[config.mk]
export PLATFORM = ihp-sg13g2
export DESIGN_NAME = fir_mac_serial
export DESIGN_NICKNAME = d
export VERILOG_FILES = /design/src/rtl/fir_mac_serial.sv
export SDC_FILE = /design/constraint.sdc
export NUM_CORES = 1
export LEC_CHECK = 0
export BUFFER_PORTS_ARGS = -buffer_cell sg13g2_buf_2
export CORE_AREA = 18 18 238 241
export CTS_BUF_LIST = sg13g2_buf_4
export CTS_CLUSTER_DIAMETER = 40
export DETAILED_ROUTE_END_ITERATION = 6
export DIE_AREA = 0 0 256 259
export SYNTH_ARGS = -nofsm -noshare
export SYNTH_HDL_FRONTEND = slang
export SYNTH_SLANG_ARGS = --single-unit
[constraint.sdc]
create_clock -name clk -period 3.46 [get_ports clk]
set_clock_uncertainty 0.15 [all_clocks]
set_input_delay 0 -clock clk [delete_from_list [all_inputs] [get_ports clk]]
set_output_delay 0 -clock clk [all_outputs]
set_load 0.05 [all_outputs]
[src/rtl/fir_mac_serial.sv]
// fir_mac_serial
//   Serial FIR filter: y[n] = sat(sum_{k=0..ORDER} Ck * x[n-k]).
//   A single multiplier-accumulator is time-shared over the ORDER+1 taps,
//   one product per clock.
//   The result is kept at full precision in the accumulator. It is
//   saturated to WORD_SIZE_OUT bits only on the way out.
//
// Ports
//   clk        system clock, all state updates on the rising edge
//   rat        synchronous active-high reset
//   data_in    unsigned input sample x[n]
//   in_valid   data_in valid
//   in_ready   block can take a sample (IDLE, and rat low)
//   data_out   saturated filter output y[n]
//   out_valid  data_out valid (HOLD)
//   out_ready  downstream accepts data_out; ignored outside HOLD
//   busy       high while computing or holding a result
//
// Timing
//   The accept edge is followed by ORDER+1 MAC edges. out_valid rises after
//   the last of these and stays up until an edge with out_ready=1.
module fir_mac_serial #(
  parameter int          ORDER         = 8,
  parameter int          WORD_SIZE_IN  = 8,
  parameter int          WORD_SIZE_OUT = 16,
  parameter int          ACC_W         = 20,
  parameter logic [7:0]  C0            = 8'd7,
  parameter logic [7:0]  C1            = 8'd46,
  parameter logic [7:0]  C2            = 8'd32,
  parameter logic [7:0]  C3            = 8'd9,
  parameter logic [7:0]  C4            = 8'd0,
  parameter logic [7:0]  C5            = 8'd0,
  parameter logic [7:0]  C6            = 8'd0,
  parameter logic [7:0]  C7            = 8'd0,
  parameter logic [7:0]  C8            = 8'd0
) (
  input  logic                     clk,
  input  logic                     rat,
  input  logic [WORD_SIZE_IN-1:0]  data_in,
  input  logic                     in_valid,
  output logic                     in_ready,
  output logic [WORD_SIZE_OUT-1:0] data_out,
  output logic                     out_valid,
  input  logic                     out_ready,
  output logic                     busy
);

  localparam int COEF_W = 8;
  localparam int PROD_W = WORD_SIZE_IN + COEF_W;
  localparam int IDX_W  = (ORDER > 0) ? $clog2(ORDER + 1) : 1;
  localparam logic [IDX_W-1:0] LAST_IDX = IDX_W'(ORDER);

  typedef enum logic [1:0] {
    ST_IDLE = 2'd0,
    ST_MAC  = 2'd1,
    ST_HOLD = 2'd2
  } state_t;

  // Only nine coefficient parameters exist. Any tap above C8 multiplies
  // by zero.
  function automatic logic [COEF_W-1:0] coef_const(input int k);
    case (k)
      0:       return C0;
      1:       return C1;
      2:       return C2;
      3:       return C3;
      4:       return C4;
      5:       return C5;
      6:       return C6;
      7:       return C7;
      8:       return C8;
      default: return '0;
    endcase
  endfunction

  state_t                   state_reg, state_next;
  logic [WORD_SIZE_IN-1:0]  x_reg [0:ORDER];
  logic [ACC_W-1:0]         acc_reg;
  logic [IDX_W-1:0]         idx_reg;
  logic [WORD_SIZE_OUT-1:0] data_out_reg;

  logic [COEF_W-1:0]        coef_tab [0:ORDER];
  logic [COEF_W-1:0]        coef_sel;
  logic [WORD_SIZE_IN-1:0]  x_sel;
  logic [PROD_W-1:0]        prod;
  logic [ACC_W-1:0]         sum_next;
  logic [WORD_SIZE_OUT-1:0] sum_sat;

  // This is a constant coefficient ROM. idx_reg selects the entry through
  // a mux.
  genvar gi;
  generate
    for (gi = 0; gi <= ORDER; gi++) begin : g_coef
      assign coef_tab[gi] = coef_const(gi);
    end
  endgenerate

  assign coef_sel = coef_tab[idx_reg];
  assign x_sel    = x_reg[idx_reg];
  assign prod     = PROD_W'(coef_sel) * PROD_W'(x_sel);
  assign sum_next = acc_reg + ACC_W'(prod);

  // ACC_W is sized so the sum never wraps. Any bit set above the output
  // width means the result overflows.
  assign sum_sat  = (|sum_next[ACC_W-1:WORD_SIZE_OUT]) ? '1
                                                        : sum_next[WORD_SIZE_OUT-1:0];

  assign data_out = data_out_reg;

  // State register
  always_ff @(posedge clk) begin
    if (rat) begin
      state_reg <= ST_IDLE;
    end else begin
      state_reg <= state_next;
    end
  end

  // Next-state and output decode
  always_comb begin
    state_next = state_reg;
    in_ready   = 1'b0;
    busy       = 1'b0;
    out_valid  = 1'b0;
    case (state_reg)
      ST_IDLE: begin
        // Reset overrides the transfer, so ready is withheld while rat is up.
        in_ready = ~rat;
        if (in_valid) begin
          state_next = ST_MAC;
        end
      end
      ST_MAC: begin
        busy = 1'b1;
        if (idx_reg == LAST_IDX) begin
          state_next = ST_HOLD;
        end
      end
      ST_HOLD: begin
        busy      = 1'b1;
        out_valid = 1'b1;
        if (out_ready) begin
          state_next = ST_IDLE;
        end
      end
      default: begin
        state_next = ST_IDLE;
      end
    endcase
  end

  // Delay line, accumulator, tap index and output register
  always_ff @(posedge clk) begin
    if (rat) begin
      for (int k = 0; k <= ORDER; k++) begin
        x_reg[k] <= '0;
      end
      acc_reg      <= '0;
      idx_reg      <= '0;
      data_out_reg <= '0;
    end else begin
      case (state_reg)
        ST_IDLE: begin
          if (in_valid) begin
            x_reg[0] <= data_in;
            for (int k = 1; k <= ORDER; k++) begin
              x_reg[k] <= x_reg[k-1];
            end
            acc_reg <= '0;
            idx_reg <= '0;
          end
        end
        ST_MAC: begin
          acc_reg <= sum_next;
          if (idx_reg == LAST_IDX) begin
            data_out_reg <= sum_sat;
            // idx_reg is parked at 0 so that it never addresses past the
            // end of the delay line while the block sits in HOLD.
            idx_reg      <= '0;
          end else begin
            idx_reg <= idx_reg + IDX_W'(1);
          end
        end
        default: begin
        end
      endcase
    end
  end

endmodule

Word level (Yosys, flattened, before mapping)

Memories as Yosys holds them, arrays and structs flattened. A register that Yosys moved wholly into a read port is not among the register bits.
Cells that the tools add are included.

Register bits after elaboration: 42
Latch bits: 0
RAM bits: 72
ROM bits: 128
Input port bits: 12
Output and inout port bits: 19
Word-level logic and storage cells: 66
Memories kept: 2

$add $sub $neg: 2
Multiply operators: 1
Divide/modulo/power cells: 0
Magnitude comparators: 1
Equal/unequal tests: 6
Shift operators: 0
Multiplexer cells: 32
Bitwise logic cells: 11
Reductions and logical operators: 7

Memory list:

| memory          | depth | bits a word | read ports | clocked after Yosys merged registers in | write ports | RTL line | text |
|---|---|---|---|---|---|---|---|
| (no name shown) | 16    | 8           | 1          | 0                                       | 0           | 98       | `assign coef_sel = coef_tab[idx_reg];` |
| x_reg           | 9     | 8           | 9          | 1                                       | 9           | 77       | `logic [WORD_SIZE_IN-1:0] x_reg [0:ORDER];` |

Operator list:

| cell                                                | number |
|---|---|
| two-way mux 8 bit                                   | 11 |
| one-hot mux 20 bit (2 select lines)                 | 1 |
| adder 20 x 16 -> 20 bit                             | 1 |
| two-way mux 20 bit                                  | 1 |
| multiplier 8 x 8 -> 16 bit                          | 1 |
| two-way mux 16 bit                                  | 1 |
| two-way mux 4 bit                                   | 4 |
| two-way mux 1 bit                                   | 9 |
| bitwise OR 1 bit                                    | 9 |
| one-hot mux 4 bit (2 select lines)                  | 1 |
| two-way mux 2 bit                                   | 3 |
| inequality test 2 bit, second input constant        | 3 |
| one-hot mux 2 bit (3 select lines)                  | 1 |
| >= comparator 5 bit, second input constant          | 1 |
| NOT 4 -> 5 bit                                      | 1 |
| adder 4 x 1 -> 4 bit, second input constant         | 1 |
| equality test 4 bit, second input constant          | 1 |
| AND reduction 2 bit                                 | 2 |
| OR reduction 4 bit                                  | 1 |
| AND reduction 3 bit                                 | 1 |
| equality test 2 x 1 -> 1 bit, second input constant | 1 |
| equality test 2 bit, second input constant          | 1 |
| logical NOT 2 bit                                   | 1 |
| nonzero test 2 bit                                  | 1 |
| other kinds (2)                                     | 2 |

Depth between registers and ports, before layout

Gate-level depths: netlist of the first run.

Depth after elaboration: 8
Mapped depth: 24
Gate-level depth less buffers: 16

Least setup slack after synthesis of the first run

Ideal clock, no wire load.

Path type: register to register
From: reg with a tool-made name
To: reg data_out_reg[15], in the netlist data_out[15]
Library setup time: 121 ps
Arrival: 2879 ps
Required time: 3189 ps
Path slack: 310 ps
Cell stages (with the launch flop): 22
Path buffers: 5
Clock period less this slack: 3150 ps
Path through: dfrbpq_1 > buf_16 > or2_2 > buf_4 > nor3_2 > buf_8 > nand2_1 > buf_4 > a221oi_1 > o21ai_1 > xnor2_1 > xnor2_1 > xnor2_1 > xnor2_1 > nand4_1 > a22oi_1 > a221oi_1 > buf_4 > o21ai_1 > o21ai_1 > nor2b_1 > or3_1

RTL lines:

| element              | RTL line | text |
|---|---|---|
| to (signal assigned) | 176      | `data_out_reg <= sum_sat;` |
| to (decl)            | 80       | `logic [WORD_SIZE_OUT-1:0] data_out_reg;` |

==> run summary, run 1 <==
outcome = complete, but fails checks
synth top area cells = dfrbpq_1, nand2_1, o21ai_1
Vias = 8,675
CP Capture Type = flop
max_cap viols = 0
Worst Max-Slew Pin Slew = 0.321 ns
final period utilization = 0.960
n_taps = 0
Layout fillers = 3,106
die width = 256 µm
Post-DP HPWL = 25.0 mm
Max FO, Critical Path = 8
Crit path required time = 3.58 ns
failing checks = fanout limit
final hold violation count = 0
post-synthesis compound-gate area fraction = 0.177
top_reg_cell synth = dfrbpq_1
RSZ-0062 raised after global routing = yes
pin count of the biggest net entering global routing = 17
Setup crit end = data_out[13]
Mapped Area = 15,700 µm²
pwr dens = 200 nW/µm²
Rel. slew slack = 0.872
first drt pass iteration count = 4
final number of max-transition violations = 0
# nets final = 1,468
leakage = 1900 nW
xor/xnor share of the synthesized area = 0.0610
PortBufs = 30
CTS max path bufs = 3
largest family of logic cells by synthesized area = simple AND/OR/NAND/NOR gates
FF-to-FF setup slack = 0.14 ns
CTS tree = done
# DRC = 0
die footprint = 66,300 µm²
top cell type's share of synthesized area = 0.368
# IOs = 31
routability congestion estimate from global placement = 0.475
initial core utilization = 0.326
CORE AREA = 48,100 µm²
Worst-path clk slew = 0.05 ns
root buf cell = buf_4
layout overhead on the synthesized area = 19.7%
cell taking the most area after synthesis = dfrbpq_1
total clock sinks = 118
vias in the first global route = 8,290
gr usage total = 0.0646
Hold Path Stages = 2
Synth Register Bits = 118
Routed Antenna Nets = 0
aggregate routed wire length = 32.3 mm
startpoint types = flop
global-route wire length before repair = 51.8 mm
max-fanout violation count = 1
Die Y = 259 µm
yosys warns = 8
initial antenna violation count = 0
cts bufs inserted = 49
WP data arrival = 3.44 ns
H-tree depth reported by CTS = 5
via/cell ratio = 5.93
area of the multi-input gates = 8920 µm²
mux cell area share after synthesis = 0.0448
simple-gate share of the synthesized area = 0.277
max reg flops = 72
Hold Path Class = flop to flop
r2r endpoint = data_out[13]
kind of critical path = flop to flop
worst skew pair latency = 0.40 ns
Remaining Overflow, GRT = 0
antenna diode instance count = 0
Yosys cell types = 42
syn avg cell area = 14.0 µm²
R2R depth = 23
layout cell share with drive strength beyond 1 = 0.113
Rows = 58
per-cell routed wire length = 22.0 µm
storage element area = 5790 µm²
Fmax = 301 MHz
most common cell in the netlist = nand2_1
cell count after synthesis = 1,118
sequential element share of the synthesized area = 0.368
1st-iter DRT viols = 550
synth cell count leaders = nand2_1, o21ai_1, dfrbpq_1
Fin Hold WS = 0.146 ns
min Tclk post-route = 3.32 ns
Design Power = 3.76 mW
maximum vdd drop = 3.92 mV
Finish-stage setup viols = 0
worst min-delay path by stage:
stage	startpoint	end	slack (ns)
global route	x_reg[3][5]	x_reg[4][5]	0.15
CTS	x_reg[7][6]	x_reg[8][6]	0.14
global placement	data_in[4]	x_reg[0][4]	0.009
finish	x_reg[7][7]	x_reg[8][7]	0.15
detailed placement	data_in[6]	x_reg[0][6]	0.02
floorplan	in_valid	state_reg[0]	-0.05
final cells by class:
class / count / share of cell area
multi-input combinational: 883 / 0.474
clock inverter: 10 / 0.00289
sequential: 118 / 0.308
timing repair buffer: 263 / 0.125
tie: 118 / 0.0455
inverter: 23 / 0.00675
clock buffer: 49 / 0.0378
kinds of logic after synthesis:
family	Yosys count
multiplexers	32
flip-flops	118
AO/OA/AOI/OAI	281
other	1
AND/OR/NAND/NOR	504
buffers and inverters	116
XOR/XNOR	66
worst max-delay path, stage by stage, from the launching register on:
cell,delay [ns]
dfrbpq_2,0.24
or2_2,0.18
nor3_2,0.16
buf_2,0.13
nand2_2,0.07
buf_4,0.11
a221oi_1,0.15
o21ai_1,0.10
xnor2_1,0.17
nand3_1,0.14
buf_2,0.12
buf_2,0.08
and4_1,0.09
nor4_2,0.16
a221oi_1,0.14
a22oi_1,0.15
buf_2,0.11
and2_1,0.09
o21ai_1,0.09
buf_2,0.12
a21o_1,0.15
buf_1,0.09
or4_1,0.18
nand3_1,0.05
power breakdown:
group | switching [mW] | internal [mW] | total [mW]
clock network | 0.404 | 0.524 | 0.929
registers | 0.0336 | 1.90 | 1.93
logic | 0.519 | 0.382 | 0.901
total | 0.956 | 2.80 | 3.76
per-stage QoR:
step | cell area [µm²] | util | TNS, ns | std cells | worst slack [ns]
detailed placement | 17100 | 0.355 | -0.186 | 1336 | -0.0482
CTS | 18200 | 0.379 | 0 | 1419 | 0.00484
global placement | 17100 | 0.355 | 0 | 1336 | 0.0489
floorplan | 16600 | - | 0 | 1235 | 0.310
global route | 18800 | 0.391 | -0.886 | 1464 | -0.115
finish | 18800 | 0.391 | 0 | 1464 | 0.140
per-layer routing:
| metal | GRT usage | vias to the layer above | wire length [µm] | share of wire |
|---|---|---|---|---|
| Metal5 | 0 | - | 37 | 0.0011 |
| Metal4 | 0.00166 | 2 | 1210 | 0.037 |
| Metal3 | 0.0979 | 227 | 13400 | 0.42 |
| Metal2 | 0.167 | 3895 | 17600 | 0.54 |
| Metal1 | - | 4551 | - | - |
placed cells by master, fill, tap and decap left out, types with 19 or more instances in the layout:
master	count
a21oi_1	56
a221oi_1	28
and2_1	30
buf_1	170
buf_2	58
buf_4	57
dfrbpq_1	115
dlygate4sd3_1	23
inv_1	32
mux2_1	24
nand2_1	211
nand3_1	43
nor2_1	70
nor3_1	19
o21ai_1	162
tiehi	118
xnor2_1	51
what timing repair did:
item,4_1_cts,5_1_grt
setup buffers,1,45
gates resized for setup,1,47
endpoints found under the hold margin,45,0
pin swaps,1,61
endpoints found under the setup margin,10,19
hold buffers,23,0
Power figures use the tool's default switching activity.
==> run 2: changes to the inputs <==
--- a/config.mk
+++ b/config.mk
@@ -6,11 +6,11 @@
 export NUM_CORES = 1
 export LEC_CHECK = 0
 export BUFFER_PORTS_ARGS = -buffer_cell sg13g2_buf_2
-export CORE_AREA = 18 18 238 241
+export CORE_AREA = 18 18 261 264
 export CTS_BUF_LIST = sg13g2_buf_4
 export CTS_CLUSTER_DIAMETER = 40
 export DETAILED_ROUTE_END_ITERATION = 6
-export DIE_AREA = 0 0 256 259
+export DIE_AREA = 0 0 279 282
 export SYNTH_ARGS = -nofsm -noshare
 export SYNTH_HDL_FRONTEND = slang
 export SYNTH_SLANG_ARGS = --single-unit
==> constraint.sdc (replaced) <==
create_clock -name clk -period 3.8 [get_ports clk]
set_clock_uncertainty 0.15 [all_clocks]
set_input_delay 0 -clock clk [delete_from_list [all_inputs] [get_ports clk]]
set_output_delay 0 -clock clk [all_outputs]
set_load 0.05 [all_outputs]
==> run 2 against run 1 <==
Compared with the run above:
- the run still ends with fanout limit unresolved
- via count down 3.4%
- final cell count down 6.6%
- worst hold slack worse by 0.098 ns
- critical path depth down 4
- register-to-register slack better by 0.06 ns
- sequential power down 9%
==> run summary, run 2 (synthesis gave the netlist of run 1 again) <==
outcome = complete, but fails checks
failing checks = fanout limit
# IOs = 31
max_cap viols = 0
Sw Pwr = 834 µW
Design Power = 3.33 mW
routability congestion estimate from global placement = 0.476
WP data arrival = 3.72 ns
Fmax = 278 MHz
cell area after layout = 17,800 µm²
Rows = 64
die footprint = 78,700 µm²
CP max stage delay = 0.29 ns
pwr dens = 186 nW/µm²
final period utilization = 0.947
Most common cell on crit path = a221oi_1
min Tclk post-route = 3.60 ns
initial core utilization = 0.268
global-route wire length before repair = 50.1 mm
placed instance area = 16,500 µm²
worst skew pair latency = 0.40 ns
Hold Path Stages = 5
Remaining Overflow, GRT = 0
Comb pwr share = 0.219
Post-DP HPWL = 24.3 mm
kind of critical path = flop to flop
PortBufs = 30
antenna diode instance count = 0
clock share of power = 0.253
1st-iter DRT viols = 402
Max FO, Critical Path = 8
CTS tree = done
Hold Startpoint = out_ready
sw frac = 0.251
# DRC = 0
CTS max path bufs = 3
die width = 279 µm
layout cell share with drive strength beyond 1 = 0.0833
initial antenna violation count = 0
max reg flops = 72
most common cell after layout, fill and taps aside = nand2_1
vias in the first global route = 7,958
slowest CP cell = a221oi_1
layout overhead on the synthesized area = 13.6%
Hold Path Class = input pin to flop
Flop pwr share = 0.528
first drt pass iteration count = 5
Routed Antenna Nets = 0
final hold violation count = 0
commonest cells after routing, fill and taps aside = nand2_1, o21ai_1, tiehi
maximum vdd drop = 5.27 mV
max-fanout violation count = 1
H-tree depth reported by CTS = 5
CP Capture Type = flop
gr usage total = 0.0522
Rel. slew slack = 0.813
leakage = 2600 nW
Worst-path clk slew = 0.04 ns
n_taps = 0
aggregate routed wire length = 31.4 mm
Crit path required time = 3.92 ns
pin count of the biggest net entering global routing = 17
total clock sinks = 118
root buf cell = buf_4
crit path cell chain = or2_2 > nor3_2 > buf_1 > buf_1 > nand2_1 > a21oi_1 > xnor2_1 > xnor2_1 > nand3_1 > a221oi_1 > nor4_1 > a221oi_1 > a22oi_1 > buf_2 > a221oi_1 > o21ai_1 > o21ai_1 > nor2b_1 > or3_1
Die Y = 282 µm
Finish-stage setup viols = 0
final number of max-transition violations = 0
per-cell routed wire length = 22.9 µm
cts bufs inserted = 49
# nets final = 1,372
R2R depth = 19
startpoint types = flop
via/cell ratio = 6.12
CORE AREA = 58,600 µm²
Int Power = 2.49 mW
Worst Max-Slew Pin Slew = 0.468 ns
Vias = 8,378
==> run 2: changes by cell type in the layout (fill, tap and decap cells not counted), sizes merged <==
cell,delta
buf,-96
==> run 2: what timing repair did <==
item	CTS	global route
hold buffers	22	1
endpoints found under the hold margin	39	1
endpoints found under the setup margin	4	17
pin swaps	1	13
setup buffers	2	19
resized for setup	1	6
==> run 2: worst paths after layout <==
check | end | slack, ns
setup / recovery | data_out[15] | 0.20
hold / removal | state_reg[1] | 0.05
setup reg to reg | data_out[15] | 0.20
hold reg to reg | x_reg[7][3] | 0.14
==> run 2: cell type report <==
class / instances / area, µm²
Fill cell: 4006 / 40800
Multi-Input combinational cell: 883 / 8810
Sequential cell: 118 / 5780
Timing Repair Buffer: 167 / 1500
Tie cell: 118 / 856
Clock buffer: 49 / 711
Inverter: 23 / 127
Clock inverter: 10 / 54.4
==> run 2: power groups by stage <==
stage,registers (mW),clock network [mW],logic (mW)
finish,1.76,0.840,0.730
global route,1.76,0.925,0.802
CTS,1.76,0.860,0.704
detailed placement,1.77,0,0.687
global placement,1.77,0,0.676
floorplan,1.75,0,0.567
==> run 2: per-stage QoR <==
step | util | TNS [ns] | setup slack [ns] | std cells | hold WS, ns
after floorplan | - | 0 | 0.650 | 1235 | -0.0544
after global placement | 0.281 | 0 | 0.0928 | 1265 | 0.0102
after detailed placement | 0.281 | -0.0619 | -0.0492 | 1265 | 0.0134
after CTS | 0.301 | 0 | 0.00597 | 1348 | 0.00823
after global routing | 0.304 | -0.0212 | -0.0164 | 1368 | 0.0141
final | 0.304 | 0 | 0.203 | 1368 | 0.0475
==> run 2: critical path, delay by kind of cell (launching register included) <==
kind	cells	cell delay (ns)
AND/OR/NAND/NOR	7	1.07
XOR/XNOR	2	0.34
AO/OA/AOI/OAI	7	1.36
flip-flops	1	0.25
buffers and inverters	3	0.32
==> run 2: per-layer routing <==
layer | wire (µm) | track usage | up-vias
Metal5 | 0 | 0 | -
Metal2 | 17000 | 0.131 | 3803
Metal3 | 13300 | 0.0815 | 212
Metal4 | 1130 | 0.000378 | 0
Metal1 | - | - | 4363
